## src/rtl/pcecd_pkg.sv

```systemverilog
// Shared constants for the PCE CD initiator bus engine:
// bus phase codes, CDC_STAT bit masks, error codes and FSM states.
package pcecd_pkg;

    localparam logic [2:0] PHASE_BUS_FREE    = 3'd0;
    localparam logic [2:0] PHASE_COMMAND     = 3'd1;
    localparam logic [2:0] PHASE_DATA_IN     = 3'd2;
    localparam logic [2:0] PHASE_DATA_OUT    = 3'd3;
    localparam logic [2:0] PHASE_STATUS      = 3'd4;
    localparam logic [2:0] PHASE_MESSAGE_IN  = 3'd5;
    localparam logic [2:0] PHASE_MESSAGE_OUT = 3'd6;

    localparam logic [7:0] CDC_STAT_BUSY = 8'h80;
    localparam logic [7:0] CDC_STAT_REQ  = 8'h40;
    localparam logic [7:0] CDC_STAT_MSG  = 8'h20;
    localparam logic [7:0] CDC_STAT_CD   = 8'h10;
    localparam logic [7:0] CDC_STAT_IO   = 8'h08;

    localparam logic [2:0] ERR_NONE        = 3'd0;
    localparam logic [2:0] ERR_SEL_TIMEOUT = 3'd1;
    localparam logic [2:0] ERR_CMD_OVERRUN = 3'd2;
    localparam logic [2:0] ERR_DATA_OUT    = 3'd3;
    localparam logic [2:0] ERR_BUS_FREE    = 3'd4;

    typedef enum logic [2:0] {
        ST_IDLE,
        ST_SELECT,
        ST_WAIT_REQ,
        ST_SETUP,
        ST_ACK_HIGH,
        ST_WAIT_REQ_LOW,
        ST_BUS_RST
    } state_t;

endpackage

```

## src/rtl/pcecd_phase_decode.sv

```systemverilog
// Maps the target-driven BSY/MSG/CD/IO lines to a bus phase code.
module pcecd_phase_decode
    import pcecd_pkg::*;
(
    input  logic       bsy,
    input  logic       msg,
    input  logic       cd,
    input  logic       io,
    output logic [2:0] phase
);

    always_comb begin
        phase = PHASE_BUS_FREE;
        if (bsy) begin
            case ({msg, cd, io})
                3'b010:  phase = PHASE_COMMAND;
                3'b001:  phase = PHASE_DATA_IN;
                3'b011:  phase = PHASE_STATUS;
                3'b111:  phase = PHASE_MESSAGE_IN;
                3'b110:  phase = PHASE_MESSAGE_OUT;
                default: phase = PHASE_DATA_OUT;
            endcase
        end
    end

endmodule

```

## src/rtl/pcecd_scsi_initiator.sv

```systemverilog
// Initiator end of the CD drive link: selection, command out,
// data-in streaming, status/message capture and host bus reset.
module pcecd_scsi_initiator
    import pcecd_pkg::*;
#(
    parameter int CMD_MAX_BYTES = 10,
    parameter int SEL_TIMEOUT   = 1024,
    parameter int RST_CYCLES    = 16,
    parameter int DB_SETUP      = 1
) (
    input  logic       clk,
    input  logic       rst,
    input  logic       cmd_wr,
    input  logic [3:0] cmd_waddr,
    input  logic [7:0] cmd_wdata,
    input  logic [3:0] cmd_len,
    input  logic       cmd_start,
    input  logic       bus_reset,
    input  logic       bsy_i,
    input  logic       req_i,
    input  logic       msg_i,
    input  logic       cd_i,
    input  logic       io_i,
    input  logic [7:0] db_i,
    output logic [7:0] db_o,
    output logic       db_oe,
    output logic       sel_o,
    output logic       ack_o,
    output logic       rst_o,
    output logic       din_valid,
    output logic [7:0] din_data,
    input  logic       din_ready,
    output logic       busy,
    output logic       done,
    output logic [7:0] status_byte,
    output logic [7:0] message_byte,
    output logic [2:0] err
);

    localparam int STW = $clog2(SEL_TIMEOUT + 1);
    localparam int RCW = $clog2(RST_CYCLES + 1);
    localparam int SUW = $clog2(DB_SETUP + 1);
    localparam logic [STW-1:0] SEL_LAST   = STW'(SEL_TIMEOUT - 1);
    localparam logic [RCW-1:0] RST_LAST   = RCW'(RST_CYCLES);
    localparam logic [SUW-1:0] SETUP_LAST = SUW'(DB_SETUP - 1);
    localparam logic [3:0]     BUF_DEPTH  = 4'(CMD_MAX_BYTES);

    state_t         state;
    logic [7:0]     cmd_buf [CMD_MAX_BYTES];
    logic [3:0]     idx;
    logic [3:0]     len;
    logic           msg_got;
    logic [2:0]     phase;
    logic [2:0]     cur_phase;
    logic [STW-1:0] sel_cnt;
    logic [RCW-1:0] rst_cnt;
    logic [SUW-1:0] setup_cnt;
    logic           idx_ok;

    pcecd_phase_decode u_decode (
        .bsy   (bsy_i),
        .msg   (msg_i),
        .cd    (cd_i),
        .io    (io_i),
        .phase (phase)
    );

    assign idx_ok = (idx < len) && (idx < BUF_DEPTH);

    always_ff @(posedge clk) begin
        if (cmd_wr && !busy && cmd_waddr < BUF_DEPTH)
            cmd_buf[cmd_waddr] <= cmd_wdata;
    end

    always_ff @(posedge clk or posedge rst) begin
        if (rst) begin
            state        <= ST_IDLE;
            idx          <= '0;
            len          <= '0;
            msg_got      <= 1'b0;
            cur_phase    <= PHASE_BUS_FREE;
            sel_cnt      <= '0;
            rst_cnt      <= '0;
            setup_cnt    <= '0;
            db_o         <= '0;
            db_oe        <= 1'b0;
            sel_o        <= 1'b0;
            ack_o        <= 1'b0;
            rst_o        <= 1'b0;
            din_valid    <= 1'b0;
            din_data     <= '0;
            busy         <= 1'b0;
            done         <= 1'b0;
            status_byte  <= '0;
            message_byte <= '0;
            err          <= ERR_NONE;
        end else begin
            done <= 1'b0;
            if (bus_reset && state != ST_IDLE && state != ST_BUS_RST) begin
                sel_o     <= 1'b0;
                ack_o     <= 1'b0;
                db_oe     <= 1'b0;
                din_valid <= 1'b0;
                rst_cnt   <= '0;
                state     <= ST_BUS_RST;
            end else begin
                case (state)
                    ST_IDLE: begin
                        if (cmd_start) begin
                            err     <= ERR_NONE;
                            idx     <= '0;
                            len     <= cmd_len;
                            msg_got <= 1'b0;
                            sel_cnt <= '0;
                            busy    <= 1'b1;
                            sel_o   <= 1'b1;
                            state   <= ST_SELECT;
                        end else if (bus_reset) begin
                            busy    <= 1'b1;
                            rst_cnt <= '0;
                            state   <= ST_BUS_RST;
                        end
                    end
                    ST_SELECT: begin
                        if (bsy_i) begin
                            sel_o <= 1'b0;
                            state <= ST_WAIT_REQ;
                        end else if (sel_cnt == SEL_LAST) begin
                            sel_o <= 1'b0;
                            err   <= ERR_SEL_TIMEOUT;
                            done  <= 1'b1;
                            busy  <= 1'b0;
                            state <= ST_IDLE;
                        end else begin
                            sel_cnt <= sel_cnt + 1'b1;
                        end
                    end
                    ST_WAIT_REQ: begin
                        if (!bsy_i) begin
                            din_valid <= 1'b0;
                            done      <= 1'b1;
                            busy      <= 1'b0;
                            if (!msg_got)
                                err <= ERR_BUS_FREE;
                            state <= ST_IDLE;
                        end else if (din_valid) begin
                            // ACK is withheld until the host takes the byte
                            if (din_ready) begin
                                din_valid <= 1'b0;
                                state     <= ST_ACK_HIGH;
                            end
                        end else if (req_i) begin
                            cur_phase <= phase;
                            case (phase)
                                PHASE_COMMAND: begin
                                    db_o      <= idx_ok ? cmd_buf[idx] : 8'h00;
                                    db_oe     <= 1'b1;
                                    setup_cnt <= '0;
                                    if (!idx_ok)
                                        err <= ERR_CMD_OVERRUN;
                                    state <= ST_SETUP;
                                end
                                PHASE_DATA_IN: begin
                                    din_data  <= db_i;
                                    din_valid <= 1'b1;
                                end
                                PHASE_STATUS: begin
                                    status_byte <= db_i;
                                    state       <= ST_ACK_HIGH;
                                end
                                PHASE_MESSAGE_IN: begin
                                    message_byte <= db_i;
                                    msg_got      <= 1'b1;
                                    state        <= ST_ACK_HIGH;
                                end
                                default: begin
                                    err   <= ERR_DATA_OUT;
                                    db_o  <= 8'h00;
                                    db_oe <= 1'b1;
                                    state <= ST_ACK_HIGH;
                                end
                            endcase
                        end
                    end
                    ST_SETUP: begin
                        if (setup_cnt == SETUP_LAST)
                            state <= ST_ACK_HIGH;
                        else
                            setup_cnt <= setup_cnt + 1'b1;
                    end
                    ST_ACK_HIGH: begin
                        ack_o <= 1'b1;
                        state <= ST_WAIT_REQ_LOW;
                    end
                    ST_WAIT_REQ_LOW: begin
                        // bus free here is resolved on the next WAIT_REQ cycle
                        if (!bsy_i) begin
                            ack_o <= 1'b0;
                            db_oe <= 1'b0;
                            state <= ST_WAIT_REQ;
                        end else if (!req_i) begin
                            ack_o <= 1'b0;
                            db_oe <= 1'b0;
                            if (cur_phase == PHASE_COMMAND && idx != 4'hF)
                                idx <= idx + 1'b1;
                            state <= ST_WAIT_REQ;
                        end
                    end
                    ST_BUS_RST: begin
                        if (rst_cnt == RST_LAST) begin
                            rst_o <= 1'b0;
                            busy  <= 1'b0;
                            state <= ST_IDLE;
                        end else begin
                            rst_o   <= 1'b1;
                            rst_cnt <= rst_cnt + 1'b1;
                        end
                    end
                    default: state <= ST_IDLE;
                endcase
            end
        end
    end

endmodule
```

## config.mk

```make
export PLATFORM = ihp-sg13g2
export DESIGN_NAME = pcecd_scsi_initiator
export DESIGN_NICKNAME = d
export VERILOG_FILES = /design/src/rtl/pcecd_pkg.sv /design/src/rtl/pcecd_phase_decode.sv /design/src/rtl/pcecd_scsi_initiator.sv
export SDC_FILE = /design/constraint.sdc
export NUM_CORES = 1
export LEC_CHECK = 0
export BUFFER_PORTS_ARGS = -buffer_cell sg13g2_buf_2
export CORE_UTILIZATION = 50
export DETAILED_ROUTE_END_ITERATION = 8
export HOLD_SLACK_MARGIN = 0.05
export PLACE_DENSITY_LB_ADDON = 0.3
export SLEW_MARGIN = 20
export SYNTH_ARGS = -nofsm -noshare
export SYNTH_HDL_FRONTEND = slang
export SYNTH_SLANG_ARGS = --single-unit
```

## constraint.sdc

```tcl
create_clock -name clk -period 2.6 [get_ports clk]
set_clock_uncertainty 0.2 [all_clocks]
set_input_delay 0.52 -clock clk [delete_from_list [all_inputs] [get_ports clk]]
set_output_delay 0.52 -clock clk [all_outputs]
set_load 0.02 [all_outputs]
```

# After elaboration in Yosys (flattened, before gate mapping)
# Memories as Yosys holds them, arrays and structs flattened.
# Cells that the tools add are included.
[totals] ram_bits=80 mem_count=1 word_cells=217 out_inout_bits=42 inputBits=35 reg_bits=74
[mem_list] name="cmd_buf" words=10 width=8 read_ports=1 rd_clocked_by_memory_dff=0 wr=1 line="pcecd_scsi_initiator.sv:49" rtl="logic [7:0] cmd_buf [CMD_MAX_BYTES];"
[classes] magnitude_cmp=3 eq_ne=56 addsub=4 bitwise_logic=3 reduce_logical=39 mux=91
[op_table] cell="3-bit two-way mux" n=22
[op_table] cell="3-bit inequality test, second input constant" n=16
[op_table] cell="6-bit AND reduction" n=7
[op_table] cell="1-bit two-way mux" n=41
[op_table] cell="11-bit two-way mux" n=3
[op_table] cell="2-bit inequality test, second input constant" n=14
[op_table] cell="11-bit one-hot mux with 2 select lines" n=1
[op_table] cell="3-bit == test, second input constant" n=7
[op_table] cell="3-bit one-hot mux with 7 select lines" n=1
[op_table] cell="5-bit two-way mux" n=4
[op_table] cell="4-bit inequality test, second input constant" n=5
[op_table] cell="3-bit nonzero test" n=6
[op_table] cell="4-bit two-way mux" n=4
[op_table] cell="8-bit one-hot mux with 2 select lines" n=1
[op_table] cell="3-bit by 2-bit == test with 1-bit output, second input constant" n=5
[op_table] cell="5-bit inequality test, second input constant" n=3
[op_table] cell="3-bit one-hot mux with 5 select lines" n=1
[op_table] cell="7-bit AND reduction" n=2
[op_table] cell="3-bit by 1-bit == test with 1-bit output, second input constant" n=4
[op_table] cell="1-bit one-hot mux with 2 select lines" n=6
[op_table] cell="3-bit one-hot mux with 2 select lines" n=2
[op_table] cell="11-bit by 1-bit adder with 11-bit output, second input constant" n=1
[op_table] cell="11-bit by 10-bit == test with 1-bit output, second input constant" n=1
[op_table] cell="5-bit one-hot mux with 2 select lines" n=1
[op_table] cell="23 further kinds" n=38

# Longest topological paths before layout
# Gate-level depths: netlist (run 1).
[logic_depth] ltp_word=11 depth_mapped=9 depth_no_buf=6

# Modules after synthesis
# A second synthesis (run 1) with hierarchy kept.
[hier_totals] hier_cells=678 hier_area_um2=13602.2
[by_module_without_submodules] module="pcecd_scsi_initiator" seq_area_each_um2=7495.3 area_per_inst_um2=13522.3 cells_each=669 instances=1
[by_module_without_submodules] module="pcecd_phase_decode" seq_area_each_um2=0.0 area_per_inst_um2=79.8 cells_each=9 instances=1

# Worst setup path before layout (run 1)
# Ideal clock, no wire load.
[synth_path] kind="input -> register" startpoint="input bsy_i" endpoint="register din_data[0]" path_buffers=2 path_slack_ns=0.922 setup_time_ns=0.122 required_ns=2.278 path_stages=7 arrival_ns=1.356 path_cell_list="nand3_1 nand2b_2 or2_1 buf_4 nor3_2 buf_8 mux2_1"
[synth_via] elab_chain_cells=3
[synth_lines] item="from (decl)" line="pcecd_scsi_initiator.sv:19" rtl="input logic bsy_i,"
[synth_lines] item="3-bit two-way mux" line="pcecd_phase_decode.sv:14" rtl="if (bsy) begin"
[synth_lines] item="3-bit by 2-bit == test with 1-bit output" line="pcecd_scsi_initiator.sv:154" rtl="case (phase)"
[synth_lines] item="6-bit AND reduction (no line) (*)"
[synth_lines] item="to (signal assigned)" line="pcecd_scsi_initiator.sv:164" rtl="din_data <= db_i;"
[synth_lines] item="to (decl)" line="pcecd_scsi_initiator.sv:31" rtl="output logic [7:0] din_data,"
# Every way passes the cells marked *; elsewhere a longest branch is shown, timed or not.
# A chain may end at the register's enable or synchronous reset.

# Final worst setup path (run 1)
[layout_path] startpoint="register state[1]" endpoint="register din_data[7]"
[layout_via] elab_chain_cells=5 word_cells_on_any_way=7 classes_between="2 x eq/ne; 1 x bitwise; 4 x reduce/logical"
[layout_lines] item="from (decl)" line="pcecd_scsi_initiator.sv:48" rtl="state_t state;"
[layout_lines] item="from (signal assigned)" line="pcecd_scsi_initiator.sv:77" rtl="state <= ST_IDLE;"
[layout_lines] item="from (signal assigned)" line="pcecd_scsi_initiator.sv:105" rtl="state <= ST_BUS_RST;"
[layout_lines] item="from (signal assigned)" line="pcecd_scsi_initiator.sv:117" rtl="state <= ST_SELECT;"
[layout_lines] item="3-bit nonzero test" line="pcecd_scsi_initiator.sv:99" rtl="if (bus_reset && state != ST_IDLE && state != ST_BUS_RST) begin"
[layout_lines] item="1-bit logical AND (2 in series)" line="pcecd_scsi_initiator.sv:99"
[layout_lines] item="1-bit inverter (no line)"
[layout_lines] item="6-bit AND reduction (no line) (*)"
# Marked as above.

==> results of run 1 <==
==> cells by family (layout without fill, tap and decap cells) <==
logic type,count (synthesis),count (layout)
compound gates,130,130
buf+inv,80,213
flops,153,153
mux,131,131
other cells,1,80
simple gates,205,205
==> worst max-delay path by stage <==
| stage | slack, ns | depth (start not counted) | start | to |
|---|---|---|---|---|
| 2_1_floorplan | 0.40 | 1 | rst | ack_o |
| 3_3_place_gp | 0.64 | 7 | bsy_i | din_data[1] |
| 3_5_place_dp | 0.53 | 7 | bsy_i | din_data[7] |
| 4_1_cts | 0.70 | 7 | state[1] | din_data[4] |
| 5_1_grt | 0.56 | 7 | state[1] | din_data[2] |
| 6_report | 0.66 | 7 | state[1] | din_data[7] |
==> per-stage QoR <==
step | setup slack, ns | power, W | cells
4_1_cts | 0.703 | 0.00866 | 912
3_3_place_gp | 0.640 | 0.00596 | 856
3_5_place_dp | 0.530 | 0.00602 | 856
6_report | 0.664 | 0.00863 | 912
5_1_grt | 0.564 | 0.00899 | 912
2_1_floorplan | 0.401 | 0.00558 | 779
==> report_power, final <==
| part | total, W | switching (W) | internal (W) |
|---|---|---|---|
| logic | 0.00156 | 0.000788 | 0.000770 |
| registers | 0.00446 | 0.000280 | 0.00418 |
| clock network | 0.00261 | 0.000781 | 0.00183 |
| total | 0.00863 | 0.00185 | 0.00678 |
==> routing by layer <==
metal | global-route usage, % | share of wire (%)
Metal5 | 0 | 0.099
Metal4 | 0.355 | 3.9
Metal3 | 12.5 | 44
Metal2 | 20.5 | 52
==> synthesized netlist by cell type (all sizes together) (7+ instances only) <==
cell	instances
a21oi	25
a221oi	10
and2	8
buf	61
dfrbpq	153
inv	19
mux2	125
nand2	50
nand2b	24
nand3	25
nand3b	8
nor2	39
nor3	16
nor4	7
o21ai	87
or2	9
==> layout make-up <==
class	count	area share, %
Sequential cell	153	45.6
Clock buffer	49	9.15
Inverter	19	0.640
Tie cell	80	3.53
Clock inverter	7	0.232
Timing Repair Buffer	138	6.96
Multi-Input combinational cell	466	33.9
==> worst max-delay path, stage by stage, from the launching register on <==
cell,delay [ns]
dfrbpq_1,0.24
buf_1,0.18
nand3_1,0.24
nand2b_2,0.20
or2_1,0.18
nor3_2,0.12
buf_1,0.24
mux2_1,0.22
==> placed cells by master, fill, tap and decap left out, drive strengths merged, types with 10 or more instances in the layout <==
master,n
dfrbpq,153
a21oi,25
mux2,125
nand2b,24
nor2,39
inv,26
nor3,16
nand2,50
o21ai,87
a221oi,10
nand3,25
tiehi,80
buf,187
==> registers in the layout, summed over array words and instances (netlist names), 3 cells and up <==
register	flops
state	3
err	3
din_data	8
status_byte	8
cmd_buf	80
message_byte	8
cur_phase	3
len	4
rst_cnt	5
idx	4
db_o	8
sel_cnt	11
==> flow_summary.ini, run 1 <==
[floorplanning]
die_height_um = 201
die_w_um = 201
core_region_area_um2 = 26800
io_pins = 77
design.die.area_um2 = 40200
initial_utilization_pct = 51.0
tapCellCount = 0
row_count = 43

[power_and_ir_drop]
vdd_drop_max_mv = 6.25
powerDensity_nw_per_um2 = 525
p_leak_nw = 764

[synthesis]
synth-simple-area-share_pct = 13.3
ys_ff_latch = 153
synth_top_area_share_pct = 54.7
seq_area_frac_synth_pct = 54.7
synth_compound_area_share_pct = 9.14
yosys.cell_types.count = 33
synth_comb_area_leader = multiplexers
synth.avg_cell_area_um2 = 19.6
synth_xor_area_share_pct = 0
yosys_most_used_dff = dfrbpq_1
syn_area_um2 = 13700
synth_mux_area_share_pct = 18.2
synth_top_cell_by_area = dfrbpq_1
synth_area_leaders = dfrbpq_1 55%, mux2_1 17%, o21ai_1 5.8%
synthCells = 700
yosysWarnings = 1

[detailed_routing]
dr_wl_metal4_um = 953
drt_first_pass_iters = 5
vias = 5650
wl_metal3_mm = 10.6
drt_iter0_drc = 396
wl_per_cell_um = 26.5
ant_nets = 0
vias_per_cell = 6.20
drt-metal2-wl_mm = 12.7
routed_wl_mm = 24.2
drc = 0

[status]
violations = max-fanout violations
status = finished, violations left

[clock_tree]
clk_pin_slew_ns = 0.03
cts.sink_count = 153
postCtsSetupBuffers = 0
ctsResizeCount = 0
clock_latency_ns = 0.37
cts_buffer_depth = 3
htreeDepth = 5
cts-hold-fix-buffers = 0
clockRootBuffer = buf_8
cts_tree = built
cts_buffers = 49

[placement]
hpwl_mm = 18.5
placed_area_um2 = 14900
place_congestion = 0.579
io_buffers = 76

[final_layout]
nFillCells = 1330
n_antenna_cell = 0
multiInputGateArea_um2 = 5570
final_area_um2 = 16400
seq_area_um2 = 7500
drive_above_1_share_pct = 14.6
area_growth_pct = 20.0
nNetsFinal = 942
fin_util_pct = 61.2

[worst_setup_path]
r2r_slack_ns = 0.66
required_ns = 2.65
path_max_fanout = 8
arrival_ns = 1.98
critPathKind = reg2reg
worstRegToRegCells = 7
worstSetupStartpointType = flop
r2r_start = state[1]
end_kind = flop
r2r-end = din_data[7]

[global_routing]
antenna_found_initial = 0
grt_pass1_vias = 5901
grt_remaining_overflow = 0
grt_usage_pct = 8.13
grt_pass1_wl_mm = 38.1
grt_max_degree = 17

[timing]
min_period_ns = 1.94
fin_setup_tns_ns = 0
whs_ns = 0.0831
rsz0062_at_grt = no
relSlewSlack_pct = 78.1
hold_viol_final = 0
slew_viol_final = 0
fmax_mhz = 517
tightestPinTransition_ns = 0.548
setup_viol = 0
drv_fanout = 1
finalCritPeriodShare_pct = 74.4

[hold_path]
hold_class = reg2reg
holdPathStages = 2
min_from = db_o[7]
min_to = db_o[7]

[job]
drv_cap = 0
Note: power is estimated with default switching activity, not from simulation.
==> inputs of run 2 (changes only) <==
==> constraint.sdc (replaced) <==
create_clock -name clk -period 1.95 [get_ports clk]
set_clock_uncertainty 0.2 [all_clocks]
set_input_delay 0.39 -clock clk [delete_from_list [all_inputs] [get_ports clk]]
set_output_delay 0.39 -clock clk [all_outputs]
set_load 0.02 [all_outputs]
==> flow_summary.ini, run 2 (synthesis gave the netlist of run 1 again) <==
[worst_setup_path]
arrival_ns = 1.85
startpoint = bsy_i
r2r-end = db_o[0]
worstSetupStartpointType = input pin
r2r_start = state[1]
required_ns = 2.01
worstRegToRegCells = 8
r2r_slack_ns = 0.23
critPathKind = in2reg
end_kind = flop
path_max_fanout = 7

[detailed_routing]
drt-metal2-wl_mm = 13.4
wl_per_cell_um = 27.1
vias_per_cell = 6.23
routed_wl_mm = 25.6
ant_nets = 0
drt_first_pass_iters = 5
vias = 5891
dr_wl_metal4_mm = 1.05
wl_metal3_mm = 11.2
drt_iter0_drc = 391
drc = 0

[final_layout]
layout_common_cells = 153 x dfrbpq_1, 125 x mux2_1, 87 x o21ai_1
n_antenna_cell = 0
largest_registers = cmd_buf (80), sel_cnt (11)
nNetsFinal = 976
layout.cells.non_filler = 946
final_common_cell = dfrbpq_1
area_growth_pct = 23.4
largest_reg_flops = 80
fin_util_pct = 63.0
top_register = cmd_buf
drive_above_1_share_pct = 14.6

[power_and_ir_drop]
power_frac_comb_pct = 18.3
powerDensity_nw_per_um2 = 685
vdd_drop_max_mv = 6.08
p_sw_w = 0.00251
p_int_w = 0.00908
pwr-share-clk_pct = 30.2
netSwitchingFraction_pct = 21.6
seqPwrFrac_pct = 51.4
p_leak_nw = 749

[clock_tree]
clock_latency_ns = 0.37
clockRootBuffer = buf_8
htreeDepth = 5
cts_tree = built
cts_buffers = 49
cts.sink_count = 153
clk_pin_slew_ns = 0.02
cts_buffer_depth = 3
postCtsSetupBuffers = 0

[timing]
setup_viol = 0
hold_viol_final = 0
relSlewSlack_pct = 86.6
fin_setup_tns_ns = 0
min_period_ns = 1.79
tightestPinTransition_ns = 0.335
drv_fanout = 1
slew_viol_final = 0
finalCritPeriodShare_pct = 91.9
whs_ns = 0.0842
fmax_mhz = 558
rsz0062_at_grt = no
fin_ws_ns = 0.159

[hold_path]
min_from = cmd_start
min_to = sel_o
holdPathStages = 3
hold_class = in2reg

[job]
drv_cap = 0

[placement]
hpwl_mm = 18.9
io_buffers = 76
dp_cells = 867
dpl_worst_slack_ns = 0.210
place_congestion = 0.524

[global_routing]
grt_pass1_wl_mm = 40.7
grt_remaining_overflow = 0
grt_pass1_vias = 6241
grt_max_degree = 17
antenna_found_initial = 0
grt_usage_pct = 8.69

[floorplanning]
design.die.area_um2 = 40200
tapCellCount = 0
initial_utilization_pct = 51.0
core_region_area_um2 = 26800
io_pins = 77
die_height_um = 201
row_count = 43
die_w_um = 201

[status]
status = finished, violations left
violations = max-fanout violations
==> run 2: cell count changes in the layout (fill, tap and decap cells not counted), sizes merged <==
cell and change:
buf +11, dlygate4sd3 +23
==> run 2: through the flow <==
stage | instance area (um2) | total power (W)
final | 16900 | 0.0116
after global routing | 16900 | 0.0121
after CTS | 16900 | 0.0116
after detailed placement | 15000 | 0.00805
after global placement | 15000 | 0.00796
after floorplan | 14300 | 0.00744
==> run 2: worst max path at each step <==
stage | endpoint | depth (start not counted)
5_1_grt | db_o[0] | 8
3_5_place_dp | message_byte[1] | 7
3_3_place_gp | err[2] | 8
4_1_cts | idx[0] | 7
2_1_floorplan | din_data[0] | 7
6_report | err[2] | 9
==> run 2: cell type report <==
| type | count | area [um2] |
|---|---|---|
| clock buffers | 49 | 1500 |
| clock inverters | 7 | 38.1 |
| inverters | 19 | 107 |
| tie cells | 80 | 581 |
| multi-input cells | 466 | 5570 |
| fillers | 1280 | 9940 |
| repair buffers | 172 | 1610 |
| flip-flops and latches | 153 | 7500 |
==> run 2: repair_timing <==
action                                 CTS  global route
endpoints found under the hold margin   51             0
gates resized for setup                  0             0
hold buffers                            23             0
==> run 2: routing by layer <==
metal / share of wire (%) / GRT usage (%)
Metal2: 52 / 21.7
Metal3: 44 / 13.6
Metal4: 4.1 / 0.322
Metal5: 0 / 0
==> run 2: power by group through the flow <==
| stage | sequential, W | clock [W] | combinational, W |
|---|---|---|---|
| 6_report | 0.00596 | 0.00350 | 0.00212 |
| 5_1_grt | 0.00603 | 0.00370 | 0.00235 |
| 4_1_cts | 0.00596 | 0.00355 | 0.00212 |
| 3_5_place_dp | 0.00599 | 0 | 0.00206 |
| 3_3_place_gp | 0.00596 | 0 | 0.00200 |
| 2_1_floorplan | 0.00593 | 0 | 0.00151 |
==> run 2: worst max-delay path: stages <==
cell           delay, ns
dlygate4sd3_1       0.34
buf_2               0.11
buf_1               0.15
inv_1               0.11
a21oi_1             0.10
o21ai_1             0.08
a221oi_1            0.30
and3_1              0.19
a21o_1              0.07
==> inputs of run 3 (changes only) <==
--- a/config.mk
+++ b/config.mk
@@ -5,6 +5,7 @@
 export SDC_FILE = /design/constraint.sdc
 export NUM_CORES = 1
 export LEC_CHECK = 0
+export ABC_AREA = 1
 export BUFFER_PORTS_ARGS = -buffer_cell sg13g2_buf_2
 export CORE_UTILIZATION = 50
 export DETAILED_ROUTE_END_ITERATION = 8
==> flow_summary.ini, run 3 <==
[status]
status = finished, violations left
violations = max-fanout violations

[worst_setup_path]
worstSetupStartpointType = flop
arrival_ns = 1.82
r2r_slack_ns = 0.18
required_ns = 2.00
path_max_fanout = 6
critPathKind = reg2reg
end_kind = flop

[detailed_routing]
vias = 6481
drt_first_pass_iters = 5
routed_wl_mm = 25.5
drt_iter0_drc = 332
vias_per_cell = 5.67
wl_per_cell_um = 22.3
ant_nets = 0
drc = 0

[synthesis]
synth_top_cell_by_area = dfrbpq_1
yosys.cell_types.count = 29
synthCells = 878
syn_area_um2 = 13400
ys_ff_latch = 153
synth_area_leaders = dfrbpq_1 56%, nand2_1 9.9%, o21ai_1 7.5%
yosys_most_used_dff = dfrbpq_1
synth.avg_cell_area_um2 = 15.3
yosysWarnings = 1
synth_top_area_share_pct = 55.9
yosys-top-cells-count = 182 x nand2_1, 153 x dfrbpq_1, 111 x o21ai_1
seq_area_frac_synth_pct = 55.9
synth.most_common_cell = nand2_1

[final_layout]
n_antenna_cell = 0
largest_registers = cmd_buf (80), sel_cnt (11)
nNetsFinal = 1173
area_growth_pct = 25.5
layout_common_cells = 182 x nand2_1, 153 x dfrbpq_1, 111 x o21ai_1
top_register = cmd_buf
final_common_cell = nand2_1
largest_reg_flops = 80
drive_above_1_share_pct = 14.5

[power_and_ir_drop]
powerDensity_nw_per_um2 = 698
p_leak_nw = 671
vdd_drop_max_mv = 14.3

[timing]
finalCritPeriodShare_pct = 90.9
slew_viol_final = 0
min_period_ns = 1.77
drv_fanout = 1
rsz0062_at_grt = no
relSlewSlack_pct = 83.2
tightestPinTransition_ns = 0.421
fmax_mhz = 564
whs_ns = 0.0769
setup_viol = 0
fin_setup_tns_ns = 0
hold_viol_final = 0

[hold_path]
hold_class = in2reg

[global_routing]
grt_usage_pct = 8.83
grt_remaining_overflow = 0
grt_max_degree = 17
antenna_found_initial = 0
grt_pass1_vias = 6658
grt_pass1_wl_mm = 40.8

[clock_tree]
cts_tree = built
clk_pin_slew_ns = 0.03
clock_latency_ns = 0.37
cts.sink_count = 153
htreeDepth = 5
cts_buffer_depth = 3
clockRootBuffer = buf_8
cts_buffers = 49

[floorplanning]
die_w_um = 199
initial_utilization_pct = 51.7
row_count = 42
core_region_area_um2 = 25900
die_height_um = 199
io_pins = 77
tapCellCount = 0
design.die.area_um2 = 39500

[placement]
place_congestion = 0.512
hpwl_mm = 19.3
io_buffers = 76

[job]
drv_cap = 0
run 3: changes by cell type after synthesis, moves of 15 or more:
| cell | change |
|---|---|
| nand2_2 | +17 |
| buf_1 | -15 |
| nor2_1 | +38 |
| nand2_1 | +132 |
| nand3_1 | +36 |
| nand2b_1 | -19 |
| inv_1 | +80 |
| mux2_1 | -123 |
| a21oi_1 | +36 |
| o21ai_1 | +24 |
run 3: what timing repair did:
action / CTS / global route
hold buffers: 22 / 0
setup endpoints to repair: 0 / 2
endpoints found under the hold margin: 43 / 0
resized for setup: 0 / 0
setup buffers: 0 / 1
run 3: kinds of logic after synthesis:
group | share of synthesized area (%)
simple gates | 23.7
buf+inv | 6.54
mux | 0.271
compound gates | 13.3
flops | 55.9
xor+xnor | 0.217
other cells | 0.0542
run 3: layer usage:
layer / GRT usage, % / routed length, um / part of all wire, % / vias to the layer above
Metal2: 20.9 / 12800 / 50 / 2917
Metal5: 0 / 22 / 0.086 / -
Metal4: 0 / 681 / 2.7 / 2
Metal1: - / - / - / 3442
Metal3: 14.9 / 11900 / 47 / 120
run 3: where the power goes:
part           internal, W  switching, W  total, W
registers          0.00575      0.000391   0.00614
logic             0.000792       0.00130   0.00209
clock network      0.00244       0.00107   0.00351
run 3: area by class of cell:
cell class                 count  area, um2
clock buffer                  49       1500
fill                        1317       9090
sequential                   153       7500
inverter                     100        550
tie                           80        581
clock inverter                 7       38.1
timing repair buffer         169       1630
multi-input combinational    585       5020
run 3: worst paths after layout:
check | startpoint | endpoint | cells after the start
worst max register to register | state[0] | cur_phase[2] | 10
worst min-delay path | cd_i | cur_phase[0] | 4
worst max-delay path | state[0] | cur_phase[2] | 10
min in group asynchronous | rst | cur_phase[2] | 2
worst min register to register | status_byte[3] | status_byte[3] | 2
max in group asynchronous | rst | message_byte[1] | 4
run 3: stage by stage:
stage / instance area (um2) / power (W) / setup WS, ns / utilization [%] / cells
global route: 16800 / 0.0123 / 0.0458 / 64.9 / 1143
floorplan: 14000 / 0.00754 / 0.349 / - / 957
global placement: 14900 / 0.00816 / 0.183 / 57.5 / 1064
finish: 16800 / 0.0117 / 0.178 / 64.9 / 1143
CTS: 16800 / 0.0118 / 0.186 / 64.9 / 1142
detailed placement: 14900 / 0.00821 / 0.127 / 57.5 / 1064
run 3: critical path, stage by stage (launching register included):
cell           delay (ns)
dfrbpq_1             0.22
inv_1                0.08
nand2_1              0.09
nor2_2               0.11
nand2_1              0.10
nor3_2               0.19
inv_2                0.08
nor2b_1              0.09
o21ai_1              0.06
dlygate4sd3_1        0.39
o21ai_1              0.04
